File: src/rtl/mips_pkg.sv
// Shared definitions for the multi-cycle MIPS core: opcodes, functs, FSM states, ALU ops.
// Latency: n/a (package only).
// Backpressure: n/a (package only).
package mips_pkg;

    localparam logic [5:0] OP_RTYPE = 6'h00;
    localparam logic [5:0] OP_J     = 6'h02;
    localparam logic [5:0] OP_BEQ   = 6'h04;
    localparam logic [5:0] OP_BNE   = 6'h05;
    localparam logic [5:0] OP_ADDI  = 6'h08;
    localparam logic [5:0] OP_ANDI  = 6'h0C;
    localparam logic [5:0] OP_ORI   = 6'h0D;
    localparam logic [5:0] OP_LW    = 6'h23;
    localparam logic [5:0] OP_SW    = 6'h2B;

    localparam logic [5:0] FN_ADD   = 6'h20;
    localparam logic [5:0] FN_ADDU  = 6'h21;
    localparam logic [5:0] FN_SUB   = 6'h22;
    localparam logic [5:0] FN_SUBU  = 6'h23;
    localparam logic [5:0] FN_AND   = 6'h24;
    localparam logic [5:0] FN_OR    = 6'h25;
    localparam logic [5:0] FN_SLT   = 6'h2A;

    typedef enum logic [2:0] {
        ST_FETCH,
        ST_DECODE,
        ST_EXEC,
        ST_MEM,
        ST_WB,
        ST_HALT
    } state_t;

    typedef enum logic [2:0] {
        ALU_ADD,
        ALU_SUB,
        ALU_AND,
        ALU_OR,
        ALU_SLT
    } alu_op_t;

    typedef enum logic {
        EXT_SIGN,
        EXT_ZERO
    } ext_sel_t;

    // Add/sub wrap modulo 2^32; there is no overflow detection anywhere.
    function automatic logic [31:0] alu_eval(input alu_op_t op,
                                             input logic [31:0] a,
                                             input logic [31:0] b);
        logic [31:0] y;
        y = '0;
        case (op)
            ALU_ADD: y = a + b;
            ALU_SUB: y = a - b;
            ALU_AND: y = a & b;
            ALU_OR:  y = a | b;
            ALU_SLT: y = {31'b0, ($signed(a) < $signed(b))};
            default: y = '0;
        endcase
        return y;
    endfunction

endpackage

File: src/rtl/mips_mc_ctrl.sv
// Control FSM and instruction decode for the multi-cycle core; emits per-state datapath enables.
// Latency: one state per cycle; FETCH and MEM hold until mem_ready.
// Backpressure: mem_ready low in FETCH/MEM freezes the state and every enable.
// Ports: clk/rst_n; opcode/funct from IR; mem_ready, alu_zero, addr_misaligned from the datapath;
//        state plus load/write/select strobes back to the datapath.
module mips_mc_ctrl
    import mips_pkg::*;
(
    input  logic       clk,
    input  logic       rst_n,
    input  logic [5:0] opcode,
    input  logic [5:0] funct,
    input  logic       mem_ready,
    input  logic       alu_zero,
    input  logic       addr_misaligned,
    output state_t     state,
    output logic       ir_load,
    output logic       decode_load,
    output logic       pc_jump,
    output logic       pc_branch,
    output logic       alu_out_load,
    output alu_op_t    alu_op,
    output ext_sel_t   ext_sel,
    output logic       alu_src_imm,
    output logic       mdr_load,
    output logic       reg_write,
    output logic       wb_from_mdr,
    output logic       dst_is_rd,
    output logic       mem_access,
    output logic       mem_we,
    output logic       retire
);

    state_t state_q, state_d;
    logic   is_r, is_j, is_beq, is_bne, is_lw, is_sw, legal;

    assign state = state_q;

    // Instruction decode; only meaningful once IR holds a fetched word.
    always_comb begin
        is_r        = (opcode == OP_RTYPE);
        is_j        = (opcode == OP_J);
        is_beq      = (opcode == OP_BEQ);
        is_bne      = (opcode == OP_BNE);
        is_lw       = (opcode == OP_LW);
        is_sw       = (opcode == OP_SW);
        legal       = 1'b0;
        alu_op      = ALU_ADD;
        ext_sel     = EXT_SIGN;
        alu_src_imm = 1'b1;
        case (opcode)
            OP_RTYPE: begin
                alu_src_imm = 1'b0;
                legal       = 1'b1;
                case (funct)
                    FN_ADD, FN_ADDU: alu_op = ALU_ADD;
                    FN_SUB, FN_SUBU: alu_op = ALU_SUB;
                    FN_AND:          alu_op = ALU_AND;
                    FN_OR:           alu_op = ALU_OR;
                    FN_SLT:          alu_op = ALU_SLT;
                    default:         legal  = 1'b0;
                endcase
            end
            OP_BEQ, OP_BNE: begin
                alu_op      = ALU_SUB;
                alu_src_imm = 1'b0;
                legal       = 1'b1;
            end
            OP_ANDI: begin
                alu_op  = ALU_AND;
                ext_sel = EXT_ZERO;
                legal   = 1'b1;
            end
            OP_ORI: begin
                alu_op  = ALU_OR;
                ext_sel = EXT_ZERO;
                legal   = 1'b1;
            end
            OP_J, OP_ADDI, OP_LW, OP_SW: legal = 1'b1;
            default: legal = 1'b0;
        endcase
    end

    always_ff @(posedge clk or negedge rst_n) begin
        if (!rst_n) begin
            state_q <= ST_FETCH;
        end else begin
            state_q <= state_d;
        end
    end

    always_comb begin
        state_d = state_q;
        case (state_q)
            ST_FETCH:  if (mem_ready) state_d = ST_DECODE;
            ST_DECODE: begin
                if (!legal)    state_d = ST_HALT;
                else if (is_j) state_d = ST_FETCH;
                else           state_d = ST_EXEC;
            end
            ST_EXEC: begin
                if (is_beq || is_bne)    state_d = ST_FETCH;
                else if (is_lw || is_sw) state_d = addr_misaligned ? ST_HALT : ST_MEM;
                else                     state_d = ST_WB;
            end
            ST_MEM: begin
                if (mem_ready) state_d = is_sw ? ST_FETCH : ST_WB;
            end
            ST_WB:   state_d = ST_FETCH;
            ST_HALT: state_d = ST_HALT;
            default: state_d = ST_HALT;
        endcase
    end

    always_comb begin
        ir_load      = 1'b0;
        decode_load  = 1'b0;
        pc_jump      = 1'b0;
        pc_branch    = 1'b0;
        alu_out_load = 1'b0;
        mdr_load     = 1'b0;
        reg_write    = 1'b0;
        wb_from_mdr  = is_lw;
        dst_is_rd    = is_r;
        mem_access   = 1'b0;
        mem_we       = 1'b0;
        retire       = 1'b0;
        case (state_q)
            ST_FETCH: begin
                mem_access = 1'b1;
                ir_load    = mem_ready;
            end
            ST_DECODE: begin
                decode_load = 1'b1;
                // Illegal encodings must leave PC and retire untouched.
                if (legal && is_j) begin
                    pc_jump = 1'b1;
                    retire  = 1'b1;
                end
            end
            ST_EXEC: begin
                alu_out_load = 1'b1;
                if (is_beq || is_bne) begin
                    pc_branch = (is_beq && alu_zero) || (is_bne && !alu_zero);
                    retire    = 1'b1;
                end
            end
            ST_MEM: begin
                mem_access = 1'b1;
                mem_we     = is_sw;
                if (mem_ready) begin
                    retire   = is_sw;
                    mdr_load = !is_sw;
                end
            end
            ST_WB: begin
                reg_write = 1'b1;
                retire    = 1'b1;
            end
            default: ;
        endcase
    end

endmodule

File: src/rtl/mips_multicycle_core.sv
// Multi-cycle MIPS core: datapath (regfile, ALU, PC/IR/A/B/MDR) around the mips_mc_ctrl FSM.
// Latency: j 2, beq/bne 3, ALU/sw 4, lw 5 cycles plus one per memory wait state.
// Backpressure: a request holds addr/we/wdata and the FSM until i_mem_ready; one request at a time.
// Ports: i_clk/i_rst_n; shared memory port o_mem_req/we/addr/wdata, i_mem_ready/rdata;
//        status o_pc (instruction in flight), o_retire (pulse), o_halt (sticky).
module mips_multicycle_core
    import mips_pkg::*;
#(
    parameter int                 ADDR_W       = 32,
    parameter logic [ADDR_W-1:0] RESET_VECTOR = '0
) (
    input  logic              i_clk,
    input  logic              i_rst_n,
    output logic              o_mem_req,
    output logic              o_mem_we,
    output logic [ADDR_W-1:0] o_mem_addr,
    output logic [31:0]       o_mem_wdata,
    input  logic              i_mem_ready,
    input  logic [31:0]       i_mem_rdata,
    output logic [ADDR_W-1:0] o_pc,
    output logic              o_retire,
    output logic              o_halt
);

    state_t      state;
    logic        ir_load, decode_load, pc_jump, pc_branch, alu_out_load;
    logic        mdr_load, reg_write, wb_from_mdr, dst_is_rd, mem_access, mem_we, retire;
    alu_op_t     alu_op;
    ext_sel_t    ext_sel;
    logic        alu_src_imm;

    logic [ADDR_W-1:0] pc, pc_cur, target, jump_target;
    logic [31:0]       ir, a, b, mdr, alu_out;
    logic [31:0]       regs [32];
    logic              retire_q;

    logic [4:0]  rs, rt, rd, dst;
    logic [31:0] rf_a, rf_b, imm_ext, alu_b, alu_y, wb_data;
    logic [31:0] br_off32, pc_ext, jt32;

    mips_mc_ctrl u_ctrl (
        .clk             (i_clk),
        .rst_n           (i_rst_n),
        .opcode          (ir[31:26]),
        .funct           (ir[5:0]),
        .mem_ready       (i_mem_ready),
        .alu_zero        (alu_y == 32'd0),
        .addr_misaligned (alu_y[1:0] != 2'b00),
        .state           (state),
        .ir_load         (ir_load),
        .decode_load     (decode_load),
        .pc_jump         (pc_jump),
        .pc_branch       (pc_branch),
        .alu_out_load    (alu_out_load),
        .alu_op          (alu_op),
        .ext_sel         (ext_sel),
        .alu_src_imm     (alu_src_imm),
        .mdr_load        (mdr_load),
        .reg_write       (reg_write),
        .wb_from_mdr     (wb_from_mdr),
        .dst_is_rd       (dst_is_rd),
        .mem_access      (mem_access),
        .mem_we          (mem_we),
        .retire          (retire)
    );

    assign rs  = ir[25:21];
    assign rt  = ir[20:16];
    assign rd  = ir[15:11];
    assign dst = dst_is_rd ? rd : rt;

    assign rf_a = (rs == 5'd0) ? 32'd0 : regs[rs];
    assign rf_b = (rt == 5'd0) ? 32'd0 : regs[rt];

    assign imm_ext = (ext_sel == EXT_ZERO) ? {16'b0, ir[15:0]} : {{16{ir[15]}}, ir[15:0]};
    assign alu_b   = alu_src_imm ? imm_ext : b;
    assign alu_y   = alu_eval(alu_op, a, alu_b);
    assign wb_data = wb_from_mdr ? mdr : alu_out;

    // pc already holds PC+4 when DECODE runs, so both targets are formed from it.
    assign br_off32    = {{14{ir[15]}}, ir[15:0], 2'b00};
    assign pc_ext      = 32'(pc);
    assign jt32        = (pc_ext & 32'hF000_0000) | {4'b0, ir[25:0], 2'b00};
    assign jump_target = jt32[ADDR_W-1:0];

    always_ff @(posedge i_clk or negedge i_rst_n) begin
        if (!i_rst_n) begin
            pc       <= RESET_VECTOR;
            pc_cur   <= RESET_VECTOR;
            target   <= '0;
            ir       <= '0;
            a        <= '0;
            b        <= '0;
            mdr      <= '0;
            alu_out  <= '0;
            retire_q <= 1'b0;
        end else begin
            retire_q <= retire;
            if (ir_load) begin
                ir     <= i_mem_rdata;
                pc     <= pc + ADDR_W'(4);
                pc_cur <= pc;
            end
            if (decode_load) begin
                a      <= rf_a;
                b      <= rf_b;
                target <= pc + br_off32[ADDR_W-1:0];
            end
            if (pc_jump)      pc      <= jump_target;
            if (pc_branch)    pc      <= target;
            if (alu_out_load) alu_out <= alu_y;
            if (mdr_load)     mdr     <= i_mem_rdata;
        end
    end

    always_ff @(posedge i_clk or negedge i_rst_n) begin
        if (!i_rst_n) begin
            for (int i = 0; i < 32; i++) regs[i] <= '0;
        end else if (reg_write && dst != 5'd0) begin
            regs[dst] <= wb_data;
        end
    end

    // Gating with the reset pin drops an in-flight request the moment reset asserts
    // and keeps the port idle while reset is held.
    assign o_mem_req   = mem_access & i_rst_n;
    assign o_mem_we    = mem_we;
    assign o_mem_addr  = (state == ST_MEM) ? alu_out[ADDR_W-1:0] : pc;
    assign o_mem_wdata = b;
    assign o_pc        = pc_cur;
    assign o_retire    = retire_q;
    assign o_halt      = (state == ST_HALT);

endmodule

File: config.mk
export PLATFORM = ihp-sg13g2
export DESIGN_NAME = mips_multicycle_core
export DESIGN_NICKNAME = d
export VERILOG_FILES = /design/src/rtl/mips_pkg.sv /design/src/rtl/mips_mc_ctrl.sv /design/src/rtl/mips_multicycle_core.sv
export SDC_FILE = /design/constraint.sdc
export NUM_CORES = 2
export LEC_CHECK = 0
export BUFFER_PORTS_ARGS = -buffer_cell sg13g2_buf_4
export CORE_ASPECT_RATIO = 0.9
export CORE_MARGIN = 20
export CORE_UTILIZATION = 68
export CTS_CLUSTER_SIZE = 5
export DETAILED_ROUTE_END_ITERATION = 10
export GPL_ROUTABILITY_DRIVEN = 0
export GPL_TIMING_DRIVEN = 0
export PLACE_DENSITY = 0.89
export SYNTH_ARGS = -nofsm -noshare
export SYNTH_HDL_FRONTEND = slang
export SYNTH_SLANG_ARGS = --single-unit
File: constraint.sdc
create_clock -name i_clk -period 8.75 [get_ports i_clk]
set_input_delay 0.4375 -clock i_clk [delete_from_list [all_inputs] [get_ports i_clk]]
set_output_delay 0.4375 -clock i_clk [all_outputs]
set_load 0.01 [all_outputs]
File: ihp-sg13g2_excerpts/config.mk
# From ihp-sg13g2/config.mk (excerpt)
# A value set with ?= is a default, which the design's own settings replace.
export DONT_USE_CELLS += \
sg13g2_lgcp_1 \
sg13g2_sighold \
sg13g2_slgcp_1 \
sg13g2_dfrbp_2
export CORE_MARGIN ?= 17.5
export PLACE_DENSITY ?= 0.65
export MIN_ROUTING_LAYER    ?= Metal2
export MAX_ROUTING_LAYER    ?= Metal5
File: ihp-sg13g2_excerpts/tech.lef
# From ihp-sg13g2/lef/sg13g2_tech.lef (excerpt)
LAYER Metal1
  TYPE ROUTING ;
  DIRECTION HORIZONTAL ;
  PITCH 0.42 ;
  WIDTH 0.16 ;
END Metal1
LAYER Metal2
  TYPE ROUTING ;
  DIRECTION VERTICAL ;
  PITCH 0.48 ;
  WIDTH 0.20 ;
END Metal2
LAYER Metal3
  TYPE ROUTING ;
  DIRECTION HORIZONTAL ;
  PITCH 0.42 ;
  WIDTH 0.20 ;
END Metal3
LAYER Metal4
  TYPE ROUTING ;
  DIRECTION VERTICAL ;
  PITCH 0.48 ;
  WIDTH 0.20 ;
END Metal4
LAYER Metal5
  TYPE ROUTING ;
  DIRECTION HORIZONTAL ;
  PITCH 0.42 ;
  WIDTH 0.20 ;
END Metal5
# From ihp-sg13g2/lef/sg13g2_stdcell.lef (excerpt)
SITE CoreSite
  CLASS CORE ;
  SIZE 0.48 BY 3.78 ;
END CoreSite
File: ihp-sg13g2_excerpts/setRC.tcl
# From ihp-sg13g2/setRC.tcl (excerpt)
# kohm/um and pF/um, for estimates until the routed wires are extracted.
set_layer_rc -layer Metal2 -resistance 2.53519E-03 -capacitance 1.69121E-04
set_layer_rc -layer Metal3 -resistance 1.54329E-03 -capacitance 1.82832E-04
set_layer_rc -layer Metal4 -resistance 6.31424E-04 -capacitance 1.66454E-04
set_layer_rc -layer Metal5 -resistance 6.84051E-04 -capacitance 8.57431E-05
set_wire_rc -signal -resistance 2.07259E-03 -capacitance 1.73072E-04
set_wire_rc -clock -resistance 2.48603E-03 -capacitance 1.44812E-04
File: ihp-sg13g2_excerpts/cells.lib
/* Excerpt of the cell library that the flow read, with its values unchanged. It holds, for a
   selection of cell families, the type with the most instances after synthesis. Some cells of the
   worst setup path after layout are included. Some of that path's arcs have their delay table, with
   only the index points near the path's slews and loads. Where several tables fit an arc's edges,
   the slowest sets its delay; tables that set no delay on this path are left out. The other tables
   are samples, cut to their first index points. Everything else is left out. */
/* ihp-sg13g2/lib/sg13g2_stdcell_typ_1p20V_25C.lib */
library (sg13g2_stdcell_typ_1p20V_25C) {
  delay_model : table_lookup;
  capacitive_load_unit (1,pf);
  leakage_power_unit : "1pW";
  time_unit : "1ns";
  voltage_unit : "1V";
  input_threshold_pct_fall : 50;
  input_threshold_pct_rise : 50;
  nom_temperature : 25;
  nom_voltage : 1.2;
  output_threshold_pct_fall : 50;
  output_threshold_pct_rise : 50;
  slew_lower_threshold_pct_fall : 20;
  slew_lower_threshold_pct_rise : 20;
  slew_upper_threshold_pct_fall : 80;
  slew_upper_threshold_pct_rise : 80;
  operating_conditions (sg13g2_stdcell_typ_1p20V_25C) {
    process : 1;
    temperature : 25;
    voltage : 1.2;
  }
  power_lut_template (POWER_7x7ds1) {
    variable_1 : input_transition_time;
    variable_2 : total_output_net_capacitance;
  }
  lu_table_template (TIMING_DELAY_7x7ds1) {
    variable_1 : input_net_transition;
    variable_2 : total_output_net_capacitance;
  }
  power_lut_template (passive_POWER_7x1ds1) {
    variable_1 : input_transition_time;
  }
  cell (sg13g2_buf_1) {
    area : 7.2576;
    cell_leakage_power : 110.317;
    pin (X) {
      direction : "output";
      function : "A";
    }
    pin (A) {
      direction : "input";
      capacitance : 0.00226339;
      rise_capacitance : 0.00229273;
      fall_capacitance : 0.00223405;
    }
  }
  cell (sg13g2_buf_8) {
    area : 23.5872;
    pin (X) {
      direction : "output";
      function : "A";
      timing () {
        related_pin : "A";
        timing_sense : positive_unate;
        timing_type : combinational;
        cell_rise (TIMING_DELAY_7x7ds1) {
          index_1 ("0.0186, 0.0966, 0.174, 0.3294");
          index_2 ("0.001, 0.1872, 0.312");
          values ( \
            "0.0558704, 0.128711, 0.172578", \
            "0.0936785, 0.167695, 0.211413", \
            "0.118276, 0.194256, 0.23788", \
            "0.153844, 0.234287, 0.277558" \
          );
        }
      }
    }
    pin (A) {
      direction : "input";
      capacitance : 0.00856578;
      rise_capacitance : 0.00870885;
      fall_capacitance : 0.00842272;
    }
  }
  cell (sg13g2_dfrbpq_1) {
    area : 48.9888;
    cell_leakage_power : 510.516;
    pin (Q) {
      direction : "output";
      function : "IQ";
      timing () {
        related_pin : "CLK";
        timing_sense : non_unate;
        timing_type : rising_edge;
        cell_fall (TIMING_DELAY_7x7ds1) {
          index_1 ("0.0186, 0.0966");
          index_2 ("0.001, 0.0234");
          values ( \
            "0.154285, 0.209118", \
            "0.191894, 0.246853" \
          );
        }
      }
    }
    pin (CLK) {
      direction : "input";
      capacitance : 0.00276968;
      rise_capacitance : 0.00296935;
      fall_capacitance : 0.00253673;
      internal_power () {
        rise_power (passive_POWER_7x1ds1) {
          index_1 ("0.0186, 0.0966");
          values ( \
            "0.0110468, 0.0106605" \
          );
        }
      }
    }
    pin (D) {
      direction : "input";
      capacitance : 0.00141962;
      rise_capacitance : 0.00140953;
      fall_capacitance : 0.00142972;
    }
    pin (RESET_B) {
      direction : "input";
      capacitance : 0.00508666;
      rise_capacitance : 0.00509659;
      fall_capacitance : 0.00507838;
    }
    ff (IQ,IQN) {
      clear : "RESET_B'";
      clocked_on : "CLK";
      next_state : "D";
    }
  }
  cell (sg13g2_mux2_1) {
    area : 18.144;
    pin (X) {
      direction : "output";
      function : "(!S*A0)+(S*A1)";
      timing () {
        related_pin : "S";
        timing_sense : negative_unate;
        timing_type : combinational;
        when : "(A0 * !A1)";
        cell_fall (TIMING_DELAY_7x7ds1) {
          index_1 ("0.0966, 0.174, 0.3294, 0.6408");
          index_2 ("0.001, 0.0234");
          values ( \
            "0.171992, 0.237997", \
            "0.193266, 0.259153", \
            "0.223782, 0.289763", \
            "0.268417, 0.334422" \
          );
        }
      }
    }
    pin (A0) {
      direction : "input";
      capacitance : 0.00278055;
      rise_capacitance : 0.00282301;
      fall_capacitance : 0.00273808;
    }
    pin (A1) {
      direction : "input";
      capacitance : 0.00288461;
      rise_capacitance : 0.0029269;
      fall_capacitance : 0.00284232;
    }
    pin (S) {
      direction : "input";
      capacitance : 0.00505031;
      rise_capacitance : 0.00509659;
      fall_capacitance : 0.00500403;
    }
  }
  cell (sg13g2_mux4_1) {
    area : 38.1024;
    cell_leakage_power : 464.975;
    pin (X) {
      direction : "output";
      function : "(A0*(!S0*!S1))+(A1*(S0*!S1))+(A2*(!S0*S1))+(A3*(S0*S1))";
      internal_power () {
        related_pin : "S1";
        rise_power (POWER_7x7ds1) {
          index_1 ("0.0186, 0.0966");
          index_2 ("0.001, 0.0234, 0.039");
          values ( \
            "0.00743647, 0.00773567, 0.00778137", \
            "0.00772987, 0.00809227, 0.00811607" \
          );
        }
      }
    }
    pin (A0) {
      direction : "input";
      capacitance : 0.0027824;
      rise_capacitance : 0.00282588;
      fall_capacitance : 0.00273892;
    }
    pin (A1) {
      direction : "input";
      capacitance : 0.00275974;
      rise_capacitance : 0.00280055;
      fall_capacitance : 0.00271894;
    }
    pin (A2) {
      direction : "input";
      capacitance : 0.00278105;
      rise_capacitance : 0.0028228;
      fall_capacitance : 0.0027393;
    }
    pin (A3) {
      direction : "input";
      capacitance : 0.00284281;
      rise_capacitance : 0.00288339;
      fall_capacitance : 0.00280222;
    }
    pin (S0) {
      direction : "input";
      capacitance : 0.00824878;
      rise_capacitance : 0.00983066;
      fall_capacitance : 0.0066669;
    }
    pin (S1) {
      direction : "input";
      capacitance : 0.00501805;
      rise_capacitance : 0.0050733;
      fall_capacitance : 0.0049628;
    }
  }
  cell (sg13g2_nand2_1) {
    area : 7.2576;
    cell_leakage_power : 81.2456;
    pin (Y) {
      direction : "output";
      function : "!(A*B)";
    }
    pin (A) {
      direction : "input";
      capacitance : 0.00288593;
      rise_capacitance : 0.00292764;
      fall_capacitance : 0.00284422;
    }
    pin (B) {
      direction : "input";
      capacitance : 0.00297812;
      rise_capacitance : 0.00309603;
      fall_capacitance : 0.0028602;
    }
  }
  cell (sg13g2_nand2_2) {
    area : 10.8864;
    pin (Y) {
      direction : "output";
      function : "!(A*B)";
      timing () {
        related_pin : "B";
        timing_sense : negative_unate;
        timing_type : combinational;
        cell_rise (TIMING_DELAY_7x7ds1) {
          index_1 ("0.0186, 0.0966");
          index_2 ("0.001, 0.0468");
          values ( \
            "0.0246127, 0.0903247", \
            "0.0487727, 0.133504" \
          );
        }
      }
    }
    pin (A) {
      direction : "input";
      capacitance : 0.00559162;
      rise_capacitance : 0.00568422;
      fall_capacitance : 0.00549903;
    }
    pin (B) {
      direction : "input";
      capacitance : 0.00571313;
      rise_capacitance : 0.00595231;
      fall_capacitance : 0.00547395;
    }
  }
  cell (sg13g2_nor4_2) {
    area : 21.7728;
    pin (Y) {
      direction : "output";
      function : "!(A+B+C+D)";
      timing () {
        related_pin : "C";
        timing_sense : negative_unate;
        timing_type : combinational;
        cell_rise (TIMING_DELAY_7x7ds1) {
          index_1 ("0.0966, 0.174, 0.3294");
          index_2 ("0.001, 0.0468, 0.078");
          values ( \
            "0.115165, 0.392629, 0.577629", \
            "0.13108, 0.416917, 0.602156", \
            "0.153907, 0.466131, 0.653109" \
          );
        }
      }
    }
    pin (A) {
      direction : "input";
      capacitance : 0.00575888;
      rise_capacitance : 0.00569235;
      fall_capacitance : 0.0058254;
    }
    pin (B) {
      direction : "input";
      capacitance : 0.00571716;
      rise_capacitance : 0.00569981;
      fall_capacitance : 0.0057345;
    }
    pin (C) {
      direction : "input";
      capacitance : 0.00567206;
      rise_capacitance : 0.00570015;
      fall_capacitance : 0.00564397;
    }
    pin (D) {
      direction : "input";
      capacitance : 0.00553397;
      rise_capacitance : 0.00571868;
      fall_capacitance : 0.00534926;
    }
  }
  cell (sg13g2_o21ai_1) {
    area : 9.072;
    cell_leakage_power : 126.64;
    pin (Y) {
      direction : "output";
      function : "!((A1+A2)*B1)";
    }
    pin (A1) {
      direction : "input";
      capacitance : 0.00337155;
      rise_capacitance : 0.00346418;
      fall_capacitance : 0.00327892;
    }
    pin (A2) {
      direction : "input";
      capacitance : 0.0033406;
      rise_capacitance : 0.00352754;
      fall_capacitance : 0.00315366;
    }
    pin (B1) {
      direction : "input";
      capacitance : 0.00320963;
      rise_capacitance : 0.00329962;
      fall_capacitance : 0.00311964;
    }
  }
  cell (sg13g2_or4_1) {
    area : 14.5152;
    pin (X) {
      direction : "output";
      function : "(A+B+C+D)";
      timing () {
        related_pin : "D";
        timing_sense : positive_unate;
        timing_type : combinational;
        cell_fall (TIMING_DELAY_7x7ds1) {
          index_1 ("0.0186, 0.0966");
          index_2 ("0.001, 0.0234");
          values ( \
            "0.140717, 0.227439", \
            "0.166576, 0.253652" \
          );
        }
      }
    }
    pin (A) {
      direction : "input";
      capacitance : 0.00258785;
      rise_capacitance : 0.00260102;
      fall_capacitance : 0.00257468;
    }
    pin (B) {
      direction : "input";
      capacitance : 0.00249715;
      rise_capacitance : 0.00253225;
      fall_capacitance : 0.00246206;
    }
    pin (C) {
      direction : "input";
      capacitance : 0.00246439;
      rise_capacitance : 0.00251537;
      fall_capacitance : 0.00241342;
    }
    pin (D) {
      direction : "input";
      capacitance : 0.00238229;
      rise_capacitance : 0.00248657;
      fall_capacitance : 0.00227801;
    }
  }
}
* Cells and area after synthesis, for the excerpt's cell types
** Cells by type
- o21ai_1 :: count 1354, area of all instances 12283.5 um2
- nand2_1 :: count 1305, area of all instances 9471.2 um2
- dfrbpq_1 :: count 1252, area of all instances 61334.0 um2
- buf_1 :: count 805, area of all instances 5842.4 um2
- mux4_1 :: count 576, area of all instances 21947.0 um2
- mux2_1 :: count 252, area of all instances 4572.3 um2
- or4_1 :: count 23, area of all instances 333.8 um2
- nor4_2 :: count 9, area of all instances 196.0 um2
- buf_8 :: count 8, area of all instances 188.7 um2
- nand2_2 :: count 1, area of all instances 10.9 um2
- types not in the excerpt (27) :: count 1585, area of all instances 15889.9 um2
- all cells :: count 7170, area of all instances 132069.5 um2

* Cell delays on the worst setup path of the routed design
Extracted parasitics: loads include the wires, and delays are computed at the effective capacitance, not at the whole load.
** Start of the path
- Path type :: register to register
- Launch clock arrival :: 0.4292 ns
** Arcs
- dfrbpq_1 :: pins CLK->Q, edge in and out rise->fall, wire delay to the input 0.0000 ns, slew at the input 0.0208 ns, load capacitance 0.0090 pF, arc delay 0.1750 ns
- buf_8 :: pins A->X, edge in and out fall->fall, wire delay to the input 0.0000 ns, slew at the input 0.0365 ns, load capacitance 0.0060 pF, arc delay 0.0733 ns
- buf_1 :: pins A->X, edge in and out fall->fall, wire delay to the input 0.0000 ns, slew at the input 0.0186 ns, load capacitance 0.0584 pF, arc delay 0.1848 ns
- nor2b_1 :: pins B_N->Y, edge in and out fall->fall, wire delay to the input 0.0023 ns, slew at the input 0.1850 ns, load capacitance 0.0101 pF, arc delay 0.1378 ns
- buf_2 :: pins A->X, edge in and out fall->fall, wire delay to the input 0.0002 ns, slew at the input 0.0734 ns, load capacitance 0.0480 pF, arc delay 0.1496 ns
- nor3_2 :: pins C->Y, edge in and out fall->rise, wire delay to the input 0.0009 ns, slew at the input 0.0828 ns, load capacitance 0.0122 pF, arc delay 0.1172 ns
- buf_8 :: pins A->X, edge in and out rise->rise, wire delay to the input 0.0002 ns, slew at the input 0.1155 ns, load capacitance 0.0336 pF, arc delay 0.1124 ns
- buf_1 :: pins A->X, edge in and out rise->rise, wire delay to the input 0.0008 ns, slew at the input 0.0334 ns, load capacitance 0.1004 pF, arc delay 0.3346 ns
- buf_16 :: pins A->X, edge in and out rise->rise, wire delay to the input 0.0011 ns, slew at the input 0.4108 ns, load capacitance 0.0372 pF, arc delay 0.1743 ns
- buf_1 :: pins A->X, edge in and out rise->rise, wire delay to the input 0.0004 ns, slew at the input 0.0406 ns, load capacitance 0.1016 pF, arc delay 0.3414 ns
- buf_16 :: pins A->X, edge in and out rise->rise, wire delay to the input 0.0022 ns, slew at the input 0.4156 ns, load capacitance 0.0449 pF, arc delay 0.1766 ns
- buf_1 :: pins A->X, edge in and out rise->rise, wire delay to the input 0.0011 ns, slew at the input 0.0423 ns, load capacitance 0.0817 pF, arc delay 0.2860 ns
- (+15 left out)
- nand4_1 :: pins C->Y, edge in and out rise->fall, wire delay to the input 0.0002 ns, slew at the input 0.2027 ns, load capacitance 0.0100 pF, arc delay 0.2059 ns
- nor4_2 :: pins C->Y, edge in and out fall->rise, wire delay to the input 0.0003 ns, slew at the input 0.2121 ns, load capacitance 0.0062 pF, arc delay 0.1700 ns
- nand4_1 :: pins C->Y, edge in and out rise->fall, wire delay to the input 0.0001 ns, slew at the input 0.1348 ns, load capacitance 0.0140 pF, arc delay 0.2220 ns
- or4_1 :: pins C->X, edge in and out fall->fall, wire delay to the input 0.0003 ns, slew at the input 0.2588 ns, load capacitance 0.0232 pF, arc delay 0.3204 ns
- buf_4 :: pins A->X, edge in and out fall->fall, wire delay to the input 0.0008 ns, slew at the input 0.1076 ns, load capacitance 0.0169 pF, arc delay 0.1146 ns
- or4_1 :: pins D->X, edge in and out fall->fall, wire delay to the input 0.0002 ns, slew at the input 0.0302 ns, load capacitance 0.0066 pF, arc delay 0.1660 ns
- buf_4 :: pins A->X, edge in and out fall->fall, wire delay to the input 0.0001 ns, slew at the input 0.0523 ns, load capacitance 0.0240 pF, arc delay 0.0946 ns
- nand2_2 :: pins B->Y, edge in and out fall->rise, wire delay to the input 0.0001 ns, slew at the input 0.0329 ns, load capacitance 0.0094 pF, arc delay 0.0417 ns
- buf_8 :: pins A->X, edge in and out rise->rise, wire delay to the input 0.0001 ns, slew at the input 0.0339 ns, load capacitance 0.1062 pF, arc delay 0.1039 ns
- buf_16 :: pins A->X, edge in and out rise->rise, wire delay to the input 0.0013 ns, slew at the input 0.0644 ns, load capacitance 0.0186 pF, arc delay 0.0816 ns
- buf_1 :: pins A->X, edge in and out rise->rise, wire delay to the input 0.0001 ns, slew at the input 0.0208 ns, load capacitance 0.0680 pF, arc delay 0.2391 ns
- mux2_1 :: pins S->X, edge in and out rise->fall, wire delay to the input 0.0030 ns, slew at the input 0.2807 ns, load capacitance 0.0088 pF, arc delay 0.2373 ns
** At the end point
- Arrival :: 7.7986 ns
- Required time :: 9.0520 ns
- Path slack :: 1.2535 ns

==> impl_results.md <==
- Vias/cell: 9.62
- Final hold slack: 0.175 ns
- Largest net degree at the start of global routing: 17
- Tap Cells: 0
- Largest area contributor in the netlist: dfrbpq_1
- CTS Buf Count: 332
- R2R Path Start: ir[26]
- Critical Path Stages: 38
- Crit path required time: 9.05 ns
- Max-slew violation count: 0
- Final Critical Period: 7.50 ns
- CP arrival: 7.80 ns
- Ant. Diodes: 0
- Initial antenna violation count: 1
- Register area share after synthesis: 0.464
- Area growth syn-to-layout: 17.8%
- Routed wire length: 512 mm
- CTS root buffer: buf_16
- Die Ht: 458 um
- Hold_buf cts: 0
- Compound-Gate Fraction of Synth Area: 0.130
- Vias: 81800
- Most used flip-flop cell after synthesis: dfrbpq_1
- Initial Utilization: 0.691
- Worst-Margin Slew: 0.771 ns
- Fin. Hold Viols: 0
- Top-count cell post-synth: o21ai_1
- Most used cell, CP: buf_1
- Post-synth cell types: 37
- Hold Crit Start: i_mem_rdata[4]
- Fin Clk Skew: 0.0310 ns
- Xor/xnor cell area share of the yosys netlist: 0.0122
- Crit-path max FO: 8
- # IOs: 135
- CTS Sinks: 1252
- CTS tree: done
- Worst Setup Start Kind: flip-flop
- Status: complete, but fails checks
- Clock latency at the later pin of the worst-skew pair: 0.45 ns
- Gates resized, CTS repair: 0
- Drc violations: 0
- Power per cell area: 102 mW/mm^2
- Fill cells: 5228
- Post-DP HPWL: 336 mm
- Largest family of logic cells by synthesized area: multiplexers
- Unrepaired setup endpoints after global routing: no
- Synth Instances: 7170
- Routed length per instance: 60.2 um
- R2R cell count: 38
- Global-route wire length before repair: 701 mm
- Cell Area, Synth: 0.132 sq mm
- Leak Pwr: 3.78 uW
- Gr ovfl total: 0
- Core Box Area: 0.191 sq mm
- Chip width: 505 um
- DR iter-0 viols: 14500
- R2R Path End: pc[26]
- Num rows: 109
- Die area: 0.231 sq mm
- GRT Total Usage: 0.273
- Synth warnings: 1
- Failing checks: max-fanout violations
- Final Util: 0.814
- Commonest cells in the netlist: 1354 x o21ai_1, 1305 x nand2_1, 1252 x dfrbpq_1, 805 x buf_1, 576 x mux4_1
- Syn Nets: 7205
- Synthesized area per cell: 18.4 sq um
- Max-cap violations: 0
- Worst hold path cell count: 3
- # setup viols final: 0
- Postcts setup bufs: 0
- Max-fanout violation count: 1
- Crit path kind: reg -> reg
- Count of H-tree levels built during CTS: 6
- Simple-gate area share of the yosys netlist: 0.132
- Nets@finish: 8536
- Worst Path Buf+Inv: 22
- FMAX: 133 MHz
- Register area: 0.0613 sq mm
- Post-detailed-route count of antenna-violating nets: 0
- Top cells by area, synth: dfrbpq_1 46%, mux4_1 17%, o21ai_1 9.3%
- Tot Pwr: 15900 uW
- Delay-heaviest family, CP: buffers and inverters
- CP max stage cell: buf_1
- Post-synth top area share: 0.464
- Max incr delay on CP: 0.34 ns
- Share of cells above drive strength 1: 0.0695
- Post-synthesis mux area share: 0.201
- Hold crit path type: in -> reg
- Port Buf Inserts: 133
- Synth Register Bits: 1252
- Vias in the first global route: 72400
- Hold path endpoint: ir[4]
- Clock-pin slew on the worst setup and hold paths: 0.02 ns
- Crit share post-route: 0.857
- Multi-input gate area: 0.0627 sq mm
- VDD IR max: 2.06 mV
- Max_slew headroom: 0.693
- Register-to-Register Setup Slack: 1.25 ns
- Crit. End Element: flip-flop
- Drt first pass iters: 8
- Clk buf depth: 4
==> how the worst max path moves through the flow <==
stage               startpoint  endpoint  slack, ns
floorplan               ir[31]    pc[10]       5.14
finish                  ir[26]    pc[26]       1.25
CTS                     ir[26]    pc[26]       1.62
global placement       i_rst_n     a[28]      -0.12
detailed placement      ir[26]    pc[23]       1.69
global route            ir[28]    pc[26]       1.27
==> cells in the final DEF, fill, tap and decap left out, types with 65 or more instances in the layout <==
master and instances:
nand2_1 1305, buf_4 160, mux2_1 252, a22oi_1 113, nand3_1 101, a221oi_1 74
nor3_1 68, buf_1 1669, dfrbpq_1 1252, xnor2_1 75, a21oi_1 185, mux4_1 576
or2_1 66, inv_1 139, nor2_1 191, nand2b_1 101, buf_16 345, a21o_1 65
o21ai_1 1354
==> per-stage QoR <==
stage                     area, sq um  instances  TNS, ns  setup WS (ns)
final                          156000       8505        0           1.25
after global routing           156000       8505        0           1.27
after CTS                      156000       8504        0           1.62
after detailed placement       140000       8166        0           1.69
after global placement         134000       7303    -7.52         -0.119
after floorplan                132000       7170        0           5.14
==> worst reg2reg max path, delay by kind of cell, from the launching register on <==
family,cells,stage delay (ns)
compound gates,3,0.45
buf+inv,22,4.16
flops,1,0.17
mux,2,0.48
simple gates,11,2.10
==> final cells by class <==
type | count | area share
inverters | 139 | 0.00486
flip-flops and latches | 1252 | 0.394
clock buffers | 338 | 0.0984
plain buffers | 903 | 0.0468
repair buffers | 997 | 0.0527
multi-input cells | 4876 | 0.403
==> cell families (layout without fill, tap and decap cells) <==
logic type	after synthesis	after routing
AO/OA/AOI/OAI	1796	1796
XOR/XNOR	111	111
buffers and inverters	1042	2377
flip-flops	1252	1252
multiplexers	828	828
AND/OR/NAND/NOR	2141	2141
==> flip-flops by register name, indices dropped and copies added (netlist names) <==
name	cells
regs	992
a	32
alu_out	32
ir	32
mdr	32
o_mem_wdata	32
o_pc	32
pc	32
target	32
u_ctrl.state	3
o_retire	1
==> layer usage <==
metal   track usage  vias to the layer above  routed length (um)  part of all wire
Metal3        0.371                    12500              188000              0.37
Metal4        0.151                     1916              130000              0.25
Metal2        0.598                    37600              177000              0.35
Metal1            -                    29900                   -                 -
Metal5       0.0111                        -               16800             0.033
==> where the power goes <==
group          total [uW]  switching (uW)  internal [uW]
logic                 128             105           22.1
clock network        8090            2480           5600
registers            7730               0           7730
total               15900            2590          13400
No activity file was read; power rests on OpenSTA's default activity.
